**config.mk**
```make
export PLATFORM = ihp-sg13g2
export DESIGN_NAME = tl_safety_monitor
export DESIGN_NICKNAME = d
export VERILOG_FILES = /design/src/rtl/tl_pkg.sv /design/src/rtl/tl_approach_tracker.sv /design/src/rtl/tl_safety_monitor.sv
export SDC_FILE = /design/constraint.sdc
export NUM_CORES = 1
export LEC_CHECK = 0
export BUFFER_PORTS_ARGS = -buffer_cell sg13g2_buf_2
export CORE_ASPECT_RATIO = 1.4
export CORE_UTILIZATION = 35
export CTS_CLUSTER_DIAMETER = 120
export DETAILED_ROUTE_END_ITERATION = 10
export GPL_TIMING_DRIVEN = 1
export SLEW_MARGIN = 25
export SYNTH_ARGS = -nofsm -noshare
export SYNTH_HDL_FRONTEND = slang
export SYNTH_SLANG_ARGS = --single-unit
```
**constraint.sdc**
```tcl
create_clock -name clk -period 1.8 [get_ports clk]
set_input_delay 0.18 -clock clk [delete_from_list [all_inputs] [get_ports clk]]
set_output_delay 0.18 -clock clk [all_outputs]
set_load 0.05 [all_outputs]
```
**src/rtl/tl_pkg.sv**
```systemverilog
// Shared types for the traffic-light safety monitor: signal-head codes,
// fault codes and the approach count.
package tl_pkg;

    localparam int NUM_APPR = 4;

    typedef enum logic [1:0] {
        TL_RED     = 2'b00,
        TL_YELLOW  = 2'b01,
        TL_GREEN   = 2'b10,
        TL_INVALID = 2'b11
    } tl_code_e;

    typedef enum logic [2:0] {
        F_NONE      = 3'd0,
        F_INVALID   = 3'd1,
        F_CONFLICT  = 3'd2,
        F_SEQ       = 3'd3,
        F_YEL_SHORT = 3'd4,
        F_GRN_LONG  = 3'd5,
        F_ALLRED    = 3'd6
    } fault_e;

    // YELLOW or GREEN: the approach currently holds right-of-way.
    function automatic logic is_lit(input tl_code_e c);
        return (c == TL_YELLOW) || (c == TL_GREEN);
    endfunction

endpackage

```
**src/rtl/tl_approach_tracker.sv**
```systemverilog
// Per-approach history: previous code, dwell counter and timed flag, plus the
// sequence and timing checks that depend on them.
module tl_approach_tracker
    import tl_pkg::*;
#(
    parameter int GREEN_MAX   = 20,
    parameter int YELLOW_TIME = 5,
    parameter int CNT_W       = 8
) (
    input  logic     clk,
    input  logic     rst,
    input  tl_code_e code_i,
    input  logic     clr_i,
    output logic     seq_err_o,
    output logic     yel_short_o,
    output logic     grn_long_o,
    output logic     red_to_green_o
);

    localparam logic [CNT_W-1:0] CNT_MAX = '1;
    localparam logic [CNT_W-1:0] YEL_T   = CNT_W'(YELLOW_TIME);
    localparam logic [CNT_W-1:0] GRN_T   = CNT_W'(GREEN_MAX);

    tl_code_e         prev_q, prev_d;
    logic             valid_q, valid_d;
    logic             timed_q, timed_d;
    logic [CNT_W-1:0] dwell_q, dwell_d;
    logic             changed;

    always_comb begin
        // NOTE: every _d gets a default first so no path can infer a latch.
        changed = valid_q && (code_i != prev_q);
        prev_d  = code_i;
        valid_d = 1'b1;
        timed_d = timed_q | changed;
        dwell_d = dwell_q;
        if (!valid_q || changed) begin
            dwell_d = CNT_W'(1);
        end else if (dwell_q != CNT_MAX) begin
            dwell_d = dwell_q + 1'b1;
        end
        if (clr_i) begin
            prev_d  = TL_RED;
            valid_d = 1'b0;
            timed_d = 1'b0;
            dwell_d = '0;
        end
    end

    always_comb begin
        seq_err_o = valid_q && (((prev_q == TL_GREEN)  && (code_i == TL_RED))    ||
                                ((prev_q == TL_RED)    && (code_i == TL_YELLOW)) ||
                                ((prev_q == TL_YELLOW) && (code_i == TL_GREEN)));
        yel_short_o = valid_q && timed_q && (prev_q == TL_YELLOW) &&
                      (code_i == TL_RED) && (dwell_q < YEL_T);
        grn_long_o  = valid_q && timed_q && (prev_q == TL_GREEN) &&
                      (code_i == TL_GREEN) && (dwell_q == GRN_T);
        red_to_green_o = valid_q && (prev_q == TL_RED) && (code_i == TL_GREEN);
    end

    always_ff @(posedge clk) begin
        // NOTE: state uses non-blocking assignments so all registers update together.
        if (rst) begin
            prev_q  <= TL_RED;
            valid_q <= 1'b0;
            timed_q <= 1'b0;
            dwell_q <= '0;
        end else begin
            prev_q  <= prev_d;
            valid_q <= valid_d;
            timed_q <= timed_d;
            dwell_q <= dwell_d;
        end
    end

    // Long-green must be reachable before the dwell counter saturates.
    always_ff @(posedge clk) begin
        if (!rst) assert (GREEN_MAX + 1 < (2 ** CNT_W) - 1);
    end

endmodule

```
**src/rtl/tl_safety_monitor.sv**
```systemverilog
// Safety monitor for four signal heads: latches the first rule violation and
// requests flash mode. TL_MONITOR_ALLRED_CHECK_EN enables the all-red buffer check.
module tl_safety_monitor
    import tl_pkg::*;
#(
    parameter int GREEN_MAX   = 20,
    parameter int YELLOW_TIME = 5,
    parameter int RED_BUFFER  = 3,
    parameter int CNT_W       = 8
) (
    input  logic       clk,
    input  logic       rst,
    input  logic [1:0] TL1,
    input  logic [1:0] TL2,
    input  logic [1:0] TL3,
    input  logic [1:0] TL4,
    input  logic       fault_clr,
    output logic       fault,
    output logic [2:0] fault_code,
    output logic [1:0] fault_src,
    output logic       flash_mode,
    output logic [7:0] fault_count
);

    tl_code_e            tl [NUM_APPR];
    logic [NUM_APPR-1:0] seq_err, yel_short, grn_long, red_to_green, allred_err;
    logic [NUM_APPR-1:0] lit;

    assign tl[0] = tl_code_e'(TL1);
    assign tl[1] = tl_code_e'(TL2);
    assign tl[2] = tl_code_e'(TL3);
    assign tl[3] = tl_code_e'(TL4);

    for (genvar i = 0; i < NUM_APPR; i++) begin : g_trk
        tl_approach_tracker #(
            .GREEN_MAX  (GREEN_MAX),
            .YELLOW_TIME(YELLOW_TIME),
            .CNT_W      (CNT_W)
        ) u_trk (
            .clk           (clk),
            .rst           (rst),
            .code_i        (tl[i]),
            .clr_i         (fault_clr),
            .seq_err_o     (seq_err[i]),
            .yel_short_o   (yel_short[i]),
            .grn_long_o    (grn_long[i]),
            .red_to_green_o(red_to_green[i])
        );
        assign lit[i] = is_lit(tl[i]);
    end

`ifdef TL_MONITOR_ALLRED_CHECK_EN
    localparam logic [CNT_W-1:0] AR_MAX = '1;
    localparam logic [CNT_W-1:0] AR_MIN = CNT_W'(RED_BUFFER);

    logic [CNT_W-1:0] allred_cnt_q, allred_cnt_d;
    logic             seen_nonred_q, seen_nonred_d;
    logic             armed_q, armed_d;
    logic             all_red;

    always_comb begin
        all_red = (tl[0] == TL_RED) && (tl[1] == TL_RED) &&
                  (tl[2] == TL_RED) && (tl[3] == TL_RED);
        allred_cnt_d = '0;
        if (all_red) begin
            allred_cnt_d = (allred_cnt_q == AR_MAX) ? allred_cnt_q : allred_cnt_q + 1'b1;
        end
        seen_nonred_d = seen_nonred_q | ~all_red;
        // Armed once an all-red sample follows any non-red sample.
        armed_d       = armed_q | (seen_nonred_q & all_red);
        if (fault_clr) begin
            allred_cnt_d  = '0;
            seen_nonred_d = 1'b0;
            armed_d       = 1'b0;
        end
    end

    always_ff @(posedge clk) begin
        if (rst) begin
            allred_cnt_q  <= '0;
            seen_nonred_q <= 1'b0;
            armed_q       <= 1'b0;
        end else begin
            allred_cnt_q  <= allred_cnt_d;
            seen_nonred_q <= seen_nonred_d;
            armed_q       <= armed_d;
        end
    end

    assign allred_err = (armed_q && (allred_cnt_q < AR_MIN)) ? red_to_green : '0;
`else
    logic unused_allred;
    assign unused_allred = ^{red_to_green, RED_BUFFER[0]};
    assign allred_err    = '0;
`endif

    fault_e     det_code;
    logic [1:0] det_src;

    // Scan from lowest priority up so the lowest code and lowest index win.
    always_comb begin
        det_code = F_NONE;
        det_src  = '0;
        if (!fault_clr) begin
            for (int i = NUM_APPR - 1; i >= 0; i--)
                if (allred_err[i]) begin det_code = F_ALLRED;    det_src = 2'(i); end
            for (int i = NUM_APPR - 1; i >= 0; i--)
                if (grn_long[i])   begin det_code = F_GRN_LONG;  det_src = 2'(i); end
            for (int i = NUM_APPR - 1; i >= 0; i--)
                if (yel_short[i])  begin det_code = F_YEL_SHORT; det_src = 2'(i); end
            for (int i = NUM_APPR - 1; i >= 0; i--)
                if (seq_err[i])    begin det_code = F_SEQ;       det_src = 2'(i); end
        end
        if ($countones(lit) >= 2) begin
            for (int i = NUM_APPR - 1; i >= 0; i--)
                if (lit[i]) begin det_code = F_CONFLICT; det_src = 2'(i); end
        end
        for (int i = NUM_APPR - 1; i >= 0; i--)
            if (tl[i] == TL_INVALID) begin det_code = F_INVALID; det_src = 2'(i); end
    end

    logic       fault_q, fault_d;
    fault_e     fault_code_q, fault_code_d;
    logic [1:0] fault_src_q, fault_src_d;
    logic [7:0] fault_count_q, fault_count_d;

    always_comb begin
        fault_d       = fault_q;
        fault_code_d  = fault_code_q;
        fault_src_d   = fault_src_q;
        fault_count_d = fault_count_q;
        if ((det_code != F_NONE) && (!fault_q || fault_clr)) begin
            fault_d      = 1'b1;
            fault_code_d = det_code;
            fault_src_d  = det_src;
            if (fault_count_q != 8'hFF) fault_count_d = fault_count_q + 8'd1;
        end else if (fault_clr) begin
            fault_d      = 1'b0;
            fault_code_d = F_NONE;
            fault_src_d  = '0;
        end
    end

    always_ff @(posedge clk) begin
        if (rst) begin
            fault_q       <= 1'b0;
            fault_code_q  <= F_NONE;
            fault_src_q   <= '0;
            fault_count_q <= '0;
        end else begin
            fault_q       <= fault_d;
            fault_code_q  <= fault_code_d;
            fault_src_q   <= fault_src_d;
            fault_count_q <= fault_count_d;
        end
    end

    assign fault       = fault_q;
    assign flash_mode  = fault_q;
    assign fault_code  = fault_code_q;
    assign fault_src   = fault_src_q;
    assign fault_count = fault_count_q;

endmodule
```
==> metrics <==
sequential fraction of the synthesis area=0.440; Worst EP required=1.97 ns; Buffers on Ports=25; Die Area=29700 sq um; critical-path cell list=nor4_2 > nor2b_2 > nand4_1 > and2_1 > nand4_1 > a21o_1 > buf_2 > nand4_1 > and3_1; # hold bufs at CTS=0; initial antenna violation count=0; WL final=11300 um; power per cell area=500 nW/um^2; CP max stage delay=0.21 ns; drt pass-1 iters=4; Worst Setup Start Kind=register; Primary FF master, synth=dfrbpq_1; ANT cells=0; sequential power share=0.470; Peak Freq=621 MHz; post-DR wirelength/cell=21.4 um; Tot Pwr=0.00391 W; YS warnings=1; Fin Hold WS=0.0792 ns; I/O pins=26; Rel. slew slack=0.833; Setup-failing EPs final=0; area leader, netlist=dfrbpq_1; Worst Skew=0.00653 ns; worst vdd ir=8.33 mV; Yosys reg bits=59; Buf+Inv Stages, Crit Path=1; Syn Area/Cell=15.4 sq um; status=finished, violations left; Tcrit/Tclk final=0.895; n_taps=0; 1st-iter DRT viols=260; largest net degree at the start of global routing=17; Syn Inst Count=426; Yosys top cell area share=0.440; TritonCTS Sinks=59; Hold Fails Final Rpt=0; via count=3013; largest cells by area after synthesis=dfrbpq_1 (44%), nor2_1 (5.4%), and2_1 (5.2%); fraction of layout cells with a size suffix above 1=0.108; Comb power frac=0.064; Worst setup EP type=register; switching share of power=0.171; Layout fillers=1136; H-tree Lvls=4; RSZ-0062 raised after global routing=no; Synth cell types=37; Post-Place Cells=506; ANT nets after route=0; Die X=151 um; largest delay contributor family on the critical path=simple AND/OR/NAND/NOR gates; leak pwr=691 nW; worst-margin pin slew=0.418 ns; WS Path Type=reg -> reg; CTS Root Cell=buf_8; CTS tree=built; Die Y=197 um; Overall Global Routing Usage=0.0550; slowest CP cell=dfrbpq_1; DP Wirelength=9000 um; Hold Crit Class=in -> reg; grt ovf=0; drt via density=5.71; area of the core=18300 sq um; Clk pin slew, worst setup/hold paths=0.03 ns; num rows=42; crit path max fanout=6; Area growth, synth to finish=18.9%; Internal Power=0.00324 W; post-layout net count=536; WP data arrival=1.79 ns; DRC viols=0; Worst path most repeated cell=nand4_1; post-route insts no fill=528; minimum clock period after layout=1.61 ns; worst skew pair latency=0.29 ns; first-pass GRT wire length=18600 um; total of max-cap violations=0; violated checks=fanout limit; Slew Limit Fails=0; Num CTS Buffers=17; setup bufs post-CTS=0; switching power=0.000668 W; max-fanout violation count=1; Clock Power Share=0.466; setup TNS=0 ns; synthesized area=6570 sq um; clock buffer depth=2; GP Congestion=0.459; vias in the first global route=3046; Initial Utilization=0.359
registers in the layout, summed over array words and instances, names as in the netlist:
name,flops
fault_count,8
fault_src,2
fault_code,3
g_trk.u_trk.valid_q,1
g_trk.u_trk.dwell_q,32
g_trk.u_trk.prev_q,8
g_trk.u_trk.timed_q,4
fault,1
power by group through the flow:
stage	logic (W)	registers, W	clock network (W)
3_5_place_dp	0.000248	0.00185	0
4_1_cts	0.000249	0.00184	0.00186
3_3_place_gp	0.000244	0.00185	0
2_1_floorplan	0.000183	0.00187	0
6_report	0.000250	0.00184	0.00182
5_1_grt	0.000278	0.00184	0.00191
logic make-up (layout without fill, tap and decap cells):
| logic type | count (synthesis) | in the layout | share of synthesized area |
|---|---|---|---|
| compound gates | 61 | 61 | 0.0960 |
| xor+xnor | 30 | 30 | 0.0662 |
| buf+inv | 48 | 92 | 0.0745 |
| flops | 59 | 59 | 0.440 |
| mux | 2 | 2 | 0.00552 |
| other cells | 1 | 59 | 0.00110 |
| simple gates | 225 | 225 | 0.317 |
layout make-up:
| class | instances | area, sq um | share of cell area |
|---|---|---|---|
| multi-input cells | 318 | 3200 | 0.409 |
| flip-flops and latches | 59 | 2890 | 0.370 |
| clock buffers | 17 | 749 | 0.0958 |
| tie cells | 59 | 428 | 0.0548 |
| repair buffers | 49 | 406 | 0.0520 |
| inverters | 21 | 116 | 0.0149 |
| clock inverters | 5 | 27.2 | 0.00348 |
per-stage QoR:
step / worst slack (ns) / utilization / cell area [sq um]
finish: 0.189 / 0.427 / 7820
CTS: 0.0796 / 0.427 / 7800
global placement: 0.138 / 0.384 / 7030
detailed placement: 0.0768 / 0.384 / 7030
global route: 0.0414 / 0.427 / 7820
floorplan: 0.348 / - / 6990
worst paths after layout:
kind              slack (ns)                 startpoint  depth (start not counted)                  endpoint
hold / removal          0.08                     TL2[1]                          2  g_trk[1].u_trk.prev_q[1]
setup / recovery        0.19  g_trk[2].u_trk.dwell_q[3]                          9            fault_count[6]
setup reg to reg        0.19  g_trk[2].u_trk.dwell_q[3]                          9            fault_count[6]
hold reg to reg         0.31               fault_src[1]                          2              fault_src[1]
metal layers:
layer,GRT usage,part of all wire,wire (um),vias up
Metal1,-,-,-,1635
Metal3,0.0747,0.37,4140,83
Metal4,0.00238,0.043,492,0
Metal5,0,0,0,-
Metal2,0.150,0.59,6680,1295
synth_stat cells, drive strengths merged (10+ instances only):
cell	n
nor2	50
and2	38
xnor2	10
o21ai	17
nand2	24
a21oi	25
dfrbpq	59
nor3	14
xor2	20
nand2b	11
inv	21
buf	27
nand3	19
nand4	15
nor2b	25
worst register-to-register path, stage delays in order, from the launching register on:
cell and delay (ns):
dfrbpq_1 0.21, nor4_2 0.19, nor2b_2 0.18, nand4_1 0.18, and2_1 0.13, nand4_1 0.08
a21o_1 0.16, buf_2 0.13, nand4_1 0.13, and3_1 0.11
repair_timing:
action                     CTS  global route
setup endpoints to repair    0             5
gates resized for setup      0             3
hold endpoints to repair     0             0
layout by cell type, fill, tap and decap left out, drive strengths merged:
| cell | n |
|---|---|
| a21o | 5 |
| a21oi | 25 |
| a221oi | 5 |
| a22oi | 9 |
| and2 | 38 |
| and3 | 6 |
| and4 | 8 |
| buf | 66 |
| dfrbpq | 59 |
| inv | 26 |
| mux2 | 2 |
| nand2 | 24 |
| nand2b | 11 |
| nand3 | 19 |
| nand3b | 4 |
| nand4 | 15 |
| nor2 | 50 |
| nor2b | 25 |
| nor3 | 14 |
| nor4 | 5 |
| o21ai | 17 |
| or2 | 2 |
| or3 | 3 |
| or4 | 1 |
| tiehi | 59 |
| xnor2 | 10 |
| xor2 | 20 |
No activity file was read; power rests on OpenSTA's default activity.
